===== config.mk =====
export PLATFORM = ihp-sg13g2
export DESIGN_NAME = branch_sequencer
export DESIGN_NICKNAME = d
export VERILOG_FILES = /design/src/rtl/branch_sequencer_pkg.sv /design/src/rtl/branch_sequencer_pc_reg.sv /design/src/rtl/branch_sequencer.sv
export SDC_FILE = /design/constraint.sdc
export NUM_CORES = 1
export LEC_CHECK = 0
export BUFFER_PORTS_ARGS = -buffer_cell sg13g2_buf_2
export CAP_MARGIN = 20
export CORE_ASPECT_RATIO = 1.5
export CORE_UTILIZATION = 56
export CTS_BUF_LIST = sg13g2_buf_2 sg13g2_buf_4 sg13g2_buf_8
export DETAILED_ROUTE_END_ITERATION = 8
export GPL_ROUTABILITY_DRIVEN = 0
export PLACE_DENSITY = 0.85
export SLEW_MARGIN = 40
export SYNTH_ARGS = -nofsm -noshare
export SYNTH_HDL_FRONTEND = slang
export SYNTH_SLANG_ARGS = --single-unit

===== constraint.sdc =====
create_clock -name clk -period 1.9 [get_ports clk]
set_clock_uncertainty 0.15 [all_clocks]
set_input_delay 0.095 -clock clk [delete_from_list [all_inputs] [get_ports clk]]
set_output_delay 0.095 -clock clk [all_outputs]
set_load 0.05 [all_outputs]

===== src/rtl/branch_sequencer_pkg.sv =====
// Shared types and constants for the conditional-branch sequencer slice.
package branch_sequencer_pkg;

  localparam int unsigned PC_W_DEF  = 32;
  localparam int unsigned IMM_W_DEF = 19;

  typedef enum logic [2:0] {
    ST_IDLE   = 3'd0,
    ST_EVAL   = 3'd1,
    ST_HOLD   = 3'd2,
    ST_ADD    = 3'd3,
    ST_COMMIT = 3'd4
  } state_t;

  localparam logic [1:0] COND_ZR = 2'b00;
  localparam logic [1:0] COND_NZ = 2'b01;
  localparam logic [1:0] COND_PL = 2'b10;
  localparam logic [1:0] COND_MI = 2'b11;

endpackage


===== src/rtl/branch_sequencer_pc_reg.sv =====
// Program counter register: synchronous active-low clear, increment, target load.
module pc_reg #(
  parameter int unsigned     PC_W     = 32,
  parameter logic [PC_W-1:0] RESET_PC = '0
) (
  input  logic            clk,
  input  logic            clr_n,
  input  logic            inc,
  input  logic            load,
  input  logic [PC_W-1:0] target,
  output logic [PC_W-1:0] pc
);

  always_ff @(posedge clk) begin
    if (!clr_n)
      pc <= RESET_PC;
    else if (load)
      pc <= target;
    else if (inc)
      pc <= pc + {{(PC_W-1){1'b0}}, 1'b1};
  end

endmodule


===== src/rtl/branch_sequencer.sv =====
// Sequences brzr/brnz/brpl/brmi through EVAL/HOLD/ADD/COMMIT and owns the PC.
module branch_sequencer
  import branch_sequencer_pkg::*;
#(
  parameter int unsigned     PC_W     = PC_W_DEF,
  parameter int unsigned     IMM_W    = IMM_W_DEF,
  parameter logic [PC_W-1:0] RESET_PC = '0
) (
  input  logic             clk,
  input  logic             clr_n,
  input  logic             start,
  input  logic [1:0]       cond,
  input  logic [IMM_W-1:0] imm,
  input  logic             pc_inc,
  input  logic             con_out,
  output logic [1:0]       cond_sel,
  output logic             gra_out,
  output logic             con_in,
  output logic             busy,
  output logic             done,
  output logic             taken,
  output logic [PC_W-1:0]  pc
);

  state_t           state;
  logic [IMM_W-1:0] imm_r;
  logic [PC_W-1:0]  target_r;
  logic [PC_W-1:0]  imm_ext;
  logic             pc_step;
  logic             pc_load;

  assign imm_ext = {{(PC_W-IMM_W){imm_r[IMM_W-1]}}, imm_r};
  // start has priority over a same-cycle fetch increment
  assign pc_step = (state == ST_IDLE) && !start && pc_inc;
  assign pc_load = (state == ST_COMMIT) && taken;

  pc_reg #(
    .PC_W     (PC_W),
    .RESET_PC (RESET_PC)
  ) u_pc_reg (
    .clk    (clk),
    .clr_n  (clr_n),
    .inc    (pc_step),
    .load   (pc_load),
    .target (target_r),
    .pc     (pc)
  );

  // Outputs are set on entry to each state so they are registered, not decoded.
  always_ff @(posedge clk) begin
    if (!clr_n) begin
      state    <= ST_IDLE;
      cond_sel <= '0;
      imm_r    <= '0;
      target_r <= '0;
      gra_out  <= 1'b0;
      con_in   <= 1'b0;
      busy     <= 1'b0;
      done     <= 1'b0;
      taken    <= 1'b0;
    end else begin
      case (state)
        ST_IDLE: begin
          if (start) begin
            cond_sel <= cond;
            imm_r    <= imm;
            gra_out  <= 1'b1;
            con_in   <= 1'b1;
            busy     <= 1'b1;
            state    <= ST_EVAL;
          end
        end
        ST_EVAL: begin
          con_in <= 1'b0;
          state  <= ST_HOLD;
        end
        ST_HOLD: begin
          gra_out <= 1'b0;
          state   <= ST_ADD;
        end
        ST_ADD: begin
          target_r <= pc + imm_ext;
          taken    <= con_out;
          done     <= 1'b1;
          state    <= ST_COMMIT;
        end
        ST_COMMIT: begin
          done  <= 1'b0;
          busy  <= 1'b0;
          state <= ST_IDLE;
        end
        default: begin
          gra_out <= 1'b0;
          con_in  <= 1'b0;
          busy    <= 1'b0;
          done    <= 1'b0;
          state   <= ST_IDLE;
        end
      endcase
    end
  end

endmodule


After elaboration in Yosys (flattened, before gate mapping)
Index checks and enable logic that the tools add are counted.
{ "op_classes": {"add_sub_neg": 2, "n_eq_ne": 5, "mux": 9, "bitwise_logic": 3, "n_reduce_logical": 14} }
{ "ops": {"columns": ["op", "n"], "rows": [
  ["2-to-1 mux 32 bit", 2],
  ["adder 32 x 1 -> 32 bit, second input constant", 1],
  ["adder 32 bit", 1],
  ["one-hot mux 3 bit (4 select lines)", 1],
  ["OR reduction 3 bit", 4],
  ["one-hot mux 1 bit (2 select lines)", 4],
  ["AND reduction 2 bit", 4],
  ["equality test 3 x 2 -> 1 bit, second input constant", 2],
  ["equality test 3 x 1 -> 1 bit, second input constant", 1],
  ["equality test 3 bit, second input constant", 1],
  ["logical AND 1 bit", 3],
  ["zero test 3 bit", 1],
  ["2-to-1 mux 3 bit", 1],
  ["NOT 1 bit", 3],
  ["inequality test 2 bit, second input constant", 1],
  ["nonzero test 2 bit", 1],
  ["zero test 1 bit", 1],
  ["2-to-1 mux 1 bit", 1]
]} }
{ "totals": {"regBits": 93, "inputBits": 26, "elab_cells": 43} }

Longest topological paths before layout
Gate-level depths: netlist of the first run.
{ "logic_depth": {"word_depth": 5, "mapped_depth": 13} }

Cells and area by module
Synthesis of the first run repeated with hierarchy kept, for this count alone.
{ "hier_totals": {"hier_cells": 782, "area_unflattened_um2": 11504.7} }
{ "modules_own_cells": {"columns": ["module", "n_inst", "cells_per_inst", "area_per_inst_um2"], "rows": [
  ["branch_sequencer", 1, 563, 8022.9],
  ["pc_reg", 1, 219, 3481.8]
]} }

Worst setup path after synthesis of the first run
No wires, ideal clock.
{ "synth_timing": {"path_kind": "reg2reg", "startpoint": "register u_pc_reg.pc[1]", "endpoint": "register u_pc_reg.pc[31]", "arrival_time_ns": 1.867, "setup_slack_ns": -0.239, "path_stages_with_launch": 13, "n_path_buf": 3, "synth_period_minus_slack_ns": 2.139, "cell_sequence": "dfrbpq_1 buf_16 and3_2 buf_8 nand4_1 nor4_2 and3_1 buf_8 nand2_2 nor4_2 xor2_1 o21ai_1 nor2_1"} }
{ "synth_between": {"elab_chain_cells": 3} }
{ "synth_lines": {"columns": ["element", "line_no", "source"], "rows": [
  ["from (decl)", "branch_sequencer_pc_reg.sv:11", "output logic [PC_W-1:0] pc"],
  ["from (signal assigned)", "branch_sequencer_pc_reg.sv:18", "pc <= target;"],
  ["from (signal assigned)", "branch_sequencer_pc_reg.sv:20", "pc <= pc + {{(PC_W-1){1'b0}}, 1'b1};"],
  ["adder 32 x 1 -> 32 bit", "branch_sequencer_pc_reg.sv:20", null],
  ["2-to-1 mux 32 bit", "branch_sequencer_pc_reg.sv:19", "else if (inc)"],
  ["2-to-1 mux 32 bit", "branch_sequencer_pc_reg.sv:17", "else if (load)"]
]} }
Every way passes these cells. The select of a mux whose other input is x is not followed.
A chain may end at the register's enable or synchronous reset.

Worst setup path after layout of the first run
{ "layout_timing": {"startpoint": "register u_pc_reg.pc[8]", "endpoint": "register target_r[30]"} }
{ "layout_between": {"elab_chain_cells": 1} }
{ "layout_lines": {"columns": ["element", "line_no", "source"], "rows": [
  ["adder 32 bit", "branch_sequencer.sv:82", "target_r <= pc + imm_ext;"],
  ["to (signal assigned)", "branch_sequencer.sv:82", null],
  ["to (decl)", "branch_sequencer.sv:27", "logic [PC_W-1:0] target_r;"]
]} }
Every way passes these cells.

==> results_dict.tcl, run 1 <==
set metrics [dict create \
    status "finished with violations" \
    violations "max-fanout violations, negative setup slack" \
    pin_count 65 \
    num_rows 46 \
    nWellTaps 0 \
    finalHoldViolations 0 \
    die_h_microns 212.1 \
    ys_ff_latch 93 \
    ctsHtreeMaxLevel 4 \
    p_switching_w 0.0008215 \
    reg2regPathDepth 11 \
    grt_pass1_vias 6011 \
    die_area_sq_mm 0.03248 \
    drv_fanout 1 \
    slew_headroom_pct 85.56 \
    grt-ovfl-total 0 \
    arrival_ns 1.89 \
    crit_start "u_pc_reg.pc[8]$_SDFFE_PN0P_" \
    p_per_area_mw_per_mm2 318.7 \
    clock_latency_ns 0.24 \
    start_util_pct 57.29 \
    synthesis.area_sq_mm 0.01172 \
    crit_path_end_kind "flop" \
    reg2reg_from "u_pc_reg.pc[8]$_SDFFE_PN0P_" \
    max-cap-violations 0 \
    fmax_mhz 510.6 \
    setup_violations 4 \
    worstSetupPathType "reg -> reg" \
    synth-main-ff-cell "dfrbpq_1" \
    hpwl_microns 20060 \
    crit_end "target_r[30]$_SDFFE_PN0P_" \
    yosys-top-cells-count "93 x dfrbpq_1, 93 x nor2_1, 73 x nand2_1" \
    hold_path_class "reg -> reg" \
    clk_pin_slew_worst_paths_ns 0.03 \
    synth.area.top_cells "dfrbpq_1 39%, nor2_1 5.8%, a21oi_1 5.0%" \
    cts.sinks 93 \
    comb_power_share_pct 10.1 \
    track_usage_pct 10.55 \
    switching_share_pct 18.05 \
    grt_max_degree 17 \
    yosys_warnings 1 \
    numCtsBuffers 17 \
    clockBufferDepth 2 \
    ys_types 38 \
    syn-instance-count 793 \
    drtPass1Iterations 5 \
    tightest_slew_ns 0.3621 \
    finalCritPeriodShare_pct 103.1 \
    pwr-share-clk_pct 28.3 \
    die_x_microns 153.1 \
    seq_area_frac_synth_pct 38.89 \
    critPathRequiredTime_ns 1.83 \
    power_w 0.004553 \
    antennaDiodeCount 0 \
    drive_above_1_share_pct 15.35 \
    drtIter0Drc 623 \
    leakagePower_nw 456.8 \
    internal-power_w 0.003731 \
    report.final.slew_viol_count 0 \
    portBuffers 64 \
    cts_root_buf "buf_8" \
    nets 1089 \
    fp.coreArea_sq_mm 0.02045 \
    wirelength_microns 25840 \
    reg2reg_to "target_r[30]$_SDFFE_PN0P_" \
    area_growth_pct 21.93 \
    cp-start-kind "flop" \
    via_per_inst 6.083 \
    route.detailed.drc 0 \
    yosys.area.top_type "dfrbpq_1" \
    avgSynthCellArea_sq_um 14.77 \
    reg2reg_setup_slack_ns -0.06 \
    wl_per_cell_microns 24.04 \
    path_max_fanout 6 \
    fin_crit_ns 1.959 \
    cts_tree "built" \
    yosys.area.top_type_share_pct 38.89 \
    worst_slack_ns -0.05863 \
    post-route-util_pct 69.86 \
    vias 6539 \
    postRouteAntennaNets 0 \
    grt_pass1_wl_microns 39630 \
    grt_antenna_before_repair 0 \
    rsz0062_at_grt "true" \
    vdd_drop_max_mv 6.963 \
    seqPwrFrac_pct 61.6 \
]
[per-layer routing]
metal | global-route usage, % | vias up | wire (microns)
Metal2 | 30.19 | 2897 | 13580
Metal5 | 0 | - | 35
Metal1 | - | 3271 | -
Metal4 | 1.001 | 9 | 2874
Metal3 | 13.28 | 362 | 9357
[critical path: stages (launching register included)]
cell      delay [ns]
dfrbpq_2        0.21
xor2_1          0.14
nand4_1         0.17
buf_1           0.10
o21ai_1         0.12
nor4_1          0.07
a221oi_1        0.16
buf_2           0.13
a21o_1          0.09
and2_2          0.12
mux2_1          0.17
a221oi_1        0.17
[how the worst min path moves through the flow]
stage                                         start                   endpoint  cells past startpoint
final                             done$_SDFFE_PN0N_          done$_SDFFE_PN0N_                      2
after global routing      target_r[20]$_SDFFE_PN0P_  target_r[20]$_SDFFE_PN0P_                      2
after CTS                         done$_SDFFE_PN0N_          done$_SDFFE_PN0N_                      2
after detailed placement          done$_SDFFE_PN0N_          done$_SDFFE_PN0N_                      2
after global placement            done$_SDFFE_PN0N_          done$_SDFFE_PN0N_                      2
after floorplan                             con_out         taken$_SDFFE_PN0P_                      2
[cell usage in the layout (no fill, tap or decap), types with 25 or more instances in the layout]
| cell | netlist | layout |
|---|---|---|
| buf_1 | 51 | 126 |
| tiehi | 1 | 93 |
| buf_2 | 6 | 93 |
| nor2_1 | 93 | 88 |
| dfrbpq_1 | 93 | 74 |
| nand2_1 | 73 | 70 |
| a21oi_1 | 65 | 59 |
| o21ai_1 | 46 | 46 |
| and2_1 | 40 | 39 |
| a22oi_1 | 36 | 36 |
| xnor2_1 | 30 | 30 |
| mux2_1 | 26 | 26 |
| inv_1 | 22 | 25 |
| dlygate4sd3_1 | 0 | 25 |
[area by class of cell]
cell class	instances	area (sq um)
Timing Repair Buffer	239	2199
Inverter	23	130.6
Multi-Input combinational cell	596	6173
Sequential cell	93	4590
Clock buffer	28	500.8
Clock inverter	3	16.33
Fill cell	1038	6164
Tie cell	93	675.0
[logic make-up after synthesis]
group | Yosys count | share of synthesized area, %
other | 1 | 0.06196
AND/OR/NAND/NOR | 343 | 25.88
AO/OA/AOI/OAI | 178 | 15.63
multiplexers | 26 | 4.027
XOR/XNOR | 49 | 6.072
flip-flops | 93 | 38.89
buffers and inverters | 103 | 9.433
[repair_timing]
item | in CTS | in global routing
setup buffers | 0 | 27
endpoints found under the hold margin | 27 | 0
hold buffers | 25 | 0
pin swaps | 1 | 40
endpoints found under the setup margin | 7 | 27
gates resized for setup | 2 | 40
[power by group through the flow]
stage                     combinational (W)  clock (W)  sequential, W
after floorplan                    0.000294          0        0.00283
after global placement             0.000399          0        0.00282
after detailed placement           0.000406          0        0.00283
after CTS                          0.000442    0.00131        0.00280
after global routing               0.000502    0.00138        0.00281
final                              0.000459    0.00129        0.00280
[metrics by stage]
stage          area, sq um  hold WS (ns)  TNS [ns]  setup WS (ns)  std cells
6_report             14280        0.1412  -0.08840       -0.05863       1075
3_5_place_dp         12950        0.1358  -0.07633       -0.03288        993
5_1_grt              14280        0.1613    -1.222        -0.1549       1075
3_3_place_gp         12950        0.1314         0        0.02131        993
2_1_floorplan        12450       0.05291   -0.7295        -0.1208        885
4_1_cts              13900        0.1469  -0.05992       -0.02442       1049
Power figures use the tool's default switching activity.
==> run 2, diff against run 1 <==
- CTS_CLUSTER_DIAMETER: unset -> 100
- CTS_CLUSTER_SIZE: unset -> 8
- PLACE_DENSITY: 0.85 -> 0.8
==> run 2 against run 1 <==
The flow still finishes with violations (max-fanout violations, negative setup slack). Cell area is 1.0% higher. Global-route usage is 0.13 points lower. Total power is 0.37% lower. Critical path depth is 1 lower. Sequential share of layout area is 0.36 points lower. Clock power hardly changed. First-iteration DRC count is 36% lower. Fmax is 0.81% higher. Register-to-register slack better by 0.02 ns. Hold slack worse by 0.053 ns. Via count is 0.18% higher. Routed wire length is 1.2% lower. Largest power group unchanged.
==> results_dict.tcl, run 2 (synthesis results as in run 1) <==
set metrics [dict create \
    critPathRequiredTime_ns 1.84 \
    placed_cells 985 \
    wirelength_microns 25530 \
    min_path_cells 5 \
    hold_path_class "in -> reg" \
    reg2reg_to "target_r[30]$_SDFFE_PN0P_" \
    status "finished with violations" \
    final_cells 1084 \
    most-common-layout-cells "134 x buf_1, 93 x tiehi, 90 x buf_2" \
    report.final.slew_viol_count 0 \
    clock_latency_ns 0.23 \
    clk_pin_slew_worst_paths_ns 0.03 \
    worstSetupPathType "reg -> reg" \
    hpwl_microns 19440 \
    via_per_inst 6.043 \
    track_usage_pct 10.42 \
    path_max_fanout 6 \
    metal2_usage_pct 29.63 \
    clockBufferDepth 2 \
    cts_tree "built" \
    arrival_ns 1.89 \
    tightest_slew_ns 0.4591 \
    reg2reg_setup_slack_ns -0.04 \
    worst_slack_ns -0.04287 \
    grt_antenna_before_repair 0 \
    drtPass1Iterations 5 \
    die_area_sq_mm 0.03248 \
    portBuffers 64 \
    nWellTaps 0 \
    die_x_microns 153.1 \
    grtUsagemetal4_pct 1.072 \
    cp-start-kind "flop" \
    drv_fanout 1 \
    start_util_pct 57.29 \
    grt-ovfl-total 0 \
    drtIter0Drc 400 \
    post-route-util_pct 70.59 \
    ctsHtreeMaxLevel 4 \
    reg2regPathDepth 10 \
    p_per_area_mw_per_mm2 314.2 \
    finalHoldViolations 0 \
    slew_headroom_pct 81.69 \
    route.detailed.drc 0 \
    crit_path_end_kind "flop" \
    grt_pass1_vias 5972 \
    grt_max_degree 17 \
    fin_crit_ns 1.943 \
    antennaDiodeCount 0 \
    leakagePower_nw 457.4 \
    hp-start "pc_inc" \
    vdd_drop_max_mv 7.234 \
    numCtsBuffers 17 \
    pin_count 65 \
    max-cap-violations 0 \
    fillCellCount 991 \
    grt.metal3_usage_pct 13.21 \
    area_growth_pct 23.20 \
    fp.coreArea_sq_mm 0.02045 \
    layout_commonest_cell "buf_1" \
    setup_violations 2 \
    cts.sinks 93 \
    grt.busiest_layer "Metal2" \
    nets 1100 \
    finalCritPeriodShare_pct 102.3 \
    grt_pass1_wl_microns 38840 \
    postRouteAntennaNets 0 \
    reg2reg_from "u_pc_reg.pc[8]$_SDFFE_PN0P_" \
    min_to "u_pc_reg.pc[24]$_SDFFE_PN0P_" \
    drive_above_1_share_pct 15.77 \
    num_rows 46 \
    vias 6551 \
    rsz0062_at_grt "true" \
    die_h_microns 212.1 \
    violations "max-fanout violations, negative setup slack" \
    wl_per_cell_microns 23.55 \
    fmax_mhz 514.7 \
    cts_root_buf "buf_8" \
]
## run 2: changes by cell type in the layout (fill, tap and decap cells not counted), sizes merged
cell,previous run,this run
buf,242,251
## run 2: worst max path at each step
| stage | slack [ns] | startpoint | end | cells after the start |
|---|---|---|---|---|
| after floorplan | -0.12 | u_pc_reg.pc[1]$_SDFFE_PN0P_ | u_pc_reg.pc[31]$_SDFFE_PN0P_ | 12 |
| after global placement | -0.02 | u_pc_reg.pc[0]$_SDFFE_PN0P_ | u_pc_reg.pc[29]$_SDFFE_PN0P_ | 10 |
| after detailed placement | -0.10 | u_pc_reg.pc[0]$_SDFFE_PN0P_ | u_pc_reg.pc[31]$_SDFFE_PN0P_ | 10 |
| after CTS | 0.005 | u_pc_reg.pc[0]$_SDFFE_PN0P_ | u_pc_reg.pc[31]$_SDFFE_PN0P_ | 11 |
| after global routing | -0.18 | u_pc_reg.pc[8]$_SDFFE_PN0P_ | target_r[30]$_SDFFE_PN0P_ | 10 |
| final | -0.04 | u_pc_reg.pc[8]$_SDFFE_PN0P_ | target_r[30]$_SDFFE_PN0P_ | 10 |
## run 2: stage by stage
step	hold WS (ns)	instance area [sq um]	worst slack [ns]	total power, W	TNS, ns
after global placement	0.1314	12890	-0.02442	0.003223	-0.08868
after detailed placement	0.1378	12890	-0.1011	0.003231	-0.7016
after CTS	0.06369	13910	0.005017	0.004535	0
after floorplan	0.05291	12450	-0.1208	0.003126	-0.7295
after global routing	0.1015	14430	-0.1811	0.004678	-1.633
final	0.08849	14430	-0.04287	0.004536	-0.04825
## run 2: worst max-delay path, stage by stage (launching register included)
cell and delay, ns:
dfrbpq_2 0.21, xor2_1 0.14, nand4_1 0.18, o21ai_1 0.21, nor4_2 0.08, a221oi_1 0.16, buf_2 0.13, a21o_1 0.10
and2_2 0.14, mux2_1 0.17, a221oi_1 0.13
## run 2: report_power, final
part           internal [W]  switching [W]
Combinational      0.000211       0.000254
Clock              0.000747       0.000523
Sequential          0.00276      0.0000422
Total               0.00372       0.000819
## run 2: layer usage
metal / wire length, microns / part of all wire, %
Metal5: 12 / 0.047
Metal4: 2667 / 10
Metal3: 9138 / 36
Metal2: 13710 / 54
## run 2: cell type report
cell class,instances,area [sq um],area share [%]
Multi-Input combinational cell,596,6218,43.08
Timing Repair Buffer,250,2324,16.10
Tie cell,93,675.0,4.676
Clock inverter,3,16.33,0.1131
Sequential cell,93,4587,31.78
Clock buffer,26,482.6,3.344
Inverter,23,130.6,0.9051
## run 2: timing repair
action / CTS / global route
setup buffers: 5 / 40
resized for setup: 11 / 46
pin swaps: 10 / 38
setup endpoints to repair: 17 / 32
hold endpoints to repair: 28 / 0
hold buffers: 25 / 0
==> run 3, diff against run 2 <==
- ABC_AREA: unset -> 0
- CORE_UTILIZATION: 56 -> 62
- PLACE_DENSITY: 0.8 -> 0.84
- TNS_END_PERCENT: unset -> 20
- clock period: 1.9 -> 2.01 ns (I/O delays scaled with it)
==> run 3 against run 2 <==
The run still ends with max-fanout violations, negative setup slack unresolved. Critical path depth increased by 1. Final cell count decreased by 3.3%. First-iteration DRC count increased by 74%. Critical endpoint is now u_pc_reg.pc[26]$_SDFFE_PN0P_. Sequential share of layout area increased by 0.99 points. Clock-buffer cell count increased by 3. Combinational power decreased by 9.7%. Routed wire length increased by 3.7%. Fmax decreased by 4.0%. Die area decreased by 7.8%. Clock power about the same. Setup slack improved by 0.029 ns. Non-clock buffer count decreased by 39.
==> results_dict.tcl, run 3 (synthesis results as in run 1) <==
set metrics [dict create \
    status "finished with violations" \
    violations "max-fanout violations, negative setup slack" \
    seqPwrFrac_pct 61.5 \
    wirelength_microns 26470 \
    crit_family "simple AND/OR/NAND/NOR gates" \
    antennaDiodeCount 0 \
    num_rows 44 \
    grt_pass1_vias 6208 \
    track_usage_pct 11.95 \
    route.detailed.drc 0 \
    metal2_usage_pct 34.09 \
    wl_metal3_microns 9214 \
    max-cap-violations 0 \
    clk_pin_slew_worst_paths_ns 0.03 \
    grt.metal3_usage_pct 14.67 \
    cp-start-kind "flop" \
    path_cells "buf_8 -> buf_8 -> and4_1 -> nand3_1 -> nor4_2 -> and3_2 -> nand2_2 -> o21ai_1 -> nand2_1 -> a221oi_1 -> nor2_1" \
    nets 1061 \
    postRouteAntennaNets 0 \
    grt_max_degree 17 \
    tns_ns -0.01420 \
    hold_path_class "reg -> reg" \
    layout_commonest_cell "buf_1" \
    drv_fanout 1 \
    hpwl_microns 20360 \
    path_max_fanout 7 \
    drive_above_1_share_pct 13.36 \
    placed_area_sq_mm 0.01274 \
    crit_slowest_cell "nor4_2" \
    tightest_slew_ns 0.4967 \
    most-common-layout-cells "110 x buf_1, 93 x tiehi, 91 x nor2_1" \
    via_per_inst 6.386 \
    grt_antenna_before_repair 0 \
    die_area_sq_mm 0.02994 \
    drtPass1Iterations 5 \
    post-route-util_pct 75.10 \
    design_area_sq_mm 0.01397 \
    grtUsagemetal4_pct 1.407 \
    slowest_delay_ns 0.24 \
    arrival_ns 1.99 \
    comb_power_share_pct 9.7 \
    start_util_pct 62.98 \
    fin_crit_ns 2.024 \
    path_buf_inv 2 \
    grt-ovfl-total 0 \
    drtIter0Drc 696 \
    die_x_microns 147.2 \
    fp.coreArea_sq_mm 0.01860 \
    wl_per_cell_microns 25.25 \
    nWellTaps 0 \
    switching_share_pct 18.24 \
    p_switching_w 0.0007861 \
    crit_path_end_kind "flop" \
    worstSetupPathType "reg -> reg" \
    numCtsBuffers 17 \
    pwr-share-clk_pct 28.7 \
    vias 6693 \
    grt.busiest_layer "Metal2" \
    finalHoldViolations 0 \
    die_h_microns 203.4 \
    wl_metal2_microns 14390 \
    place_worst_setup_slack_ns -0.01759 \
    slew_headroom_pct 80.19 \
    rsz0062_at_grt "true" \
    finalCritPeriodShare_pct 100.7 \
    power_w 0.004311 \
    p_per_area_mw_per_mm2 308.6 \
    critPathRequiredTime_ns 1.97 \
    pin_count 65 \
    reg2reg_setup_slack_ns -0.01 \
    setup_violations 1 \
    clockBufferDepth 2 \
    report.final.slew_viol_count 0 \
    worst_path_most_repeated_cell "buf_8" \
    internal-power_w 0.003524 \
    wl_metal4_microns 2833 \
    cts.sinks 93 \
    fmax_mhz 494.0 \
    worst_slack_ns -0.01420 \
    area_growth_pct 19.24 \
    vdd_drop_max_mv 5.488 \
    clock_latency_ns 0.24 \
    ctsHtreeMaxLevel 4 \
    portBuffers 64 \
    cts_root_buf "buf_8" \
    grt_pass1_wl_microns 41210 \
    leakagePower_nw 374.3 \
    cts_tree "built" \
]
## run 3: cell count changes in the layout (fill, tap and decap cells not counted), sizes merged
cell,delta
dlygate4sd3,-1
buf,-35
## run 3: layout make-up
cell class,count,area [sq um]
Tie cell,93,675.0
Inverter,23,130.6
Sequential cell,93,4578
Multi-Input combinational cell,596,6136
Fill cell,827,4632
Clock inverter,3,16.33
Clock buffer,29,509.8
Timing Repair Buffer,211,1923
## run 3: power by group through the flow
stage | clock network (W) | logic (W) | registers [W]
after floorplan | 0 | 0.000278 | 0.00268
final | 0.00124 | 0.000420 | 0.00265
after global routing | 0.00133 | 0.000457 | 0.00266
after global placement | 0 | 0.000360 | 0.00267
after CTS | 0.00125 | 0.000405 | 0.00265
after detailed placement | 0 | 0.000374 | 0.00268
## run 3: path summary, 6_finish.rpt
path                                from                           end  cells after the start
max          u_pc_reg.pc[7]$_SDFFE_PN0P_  u_pc_reg.pc[26]$_SDFFE_PN0P_                     11
min                    done$_SDFFE_PN0N_             done$_SDFFE_PN0N_                      2
max reg2reg  u_pc_reg.pc[7]$_SDFFE_PN0P_  u_pc_reg.pc[26]$_SDFFE_PN0P_                     11
min reg2reg            done$_SDFFE_PN0N_             done$_SDFFE_PN0N_                      2
## run 3: metrics by stage
step	cells	hold WS, ns
after floorplan	885	0.05841
after global placement	968	0.1302
after global routing	1048	0.1518
after detailed placement	968	0.1294
after CTS	1024	0.1392
final	1048	0.1352
## run 3: worst register-to-register path: stages (launching register included)
cell	delay, ns
dfrbpq_2	0.19
buf_8	0.08
buf_8	0.07
and4_1	0.16
nand3_1	0.17
nor4_2	0.24
and3_2	0.22
nand2_2	0.15
o21ai_1	0.17
nand2_1	0.11
a221oi_1	0.14
nor2_1	0.05
## run 3: what timing repair did
action	4_1_cts	5_1_grt
setup endpoints to repair	2	28
setup buffers	0	25
hold endpoints to repair	28	0
pin swaps	0	25
hold buffers	24	0
gates resized for setup	2	22
## run 3: per-layer routing
layer | up-vias | part of all wire, %
Metal2 | 3033 | 54
Metal5 | - | 0.10
Metal1 | 3232 | -
Metal3 | 420 | 35
Metal4 | 8 | 11
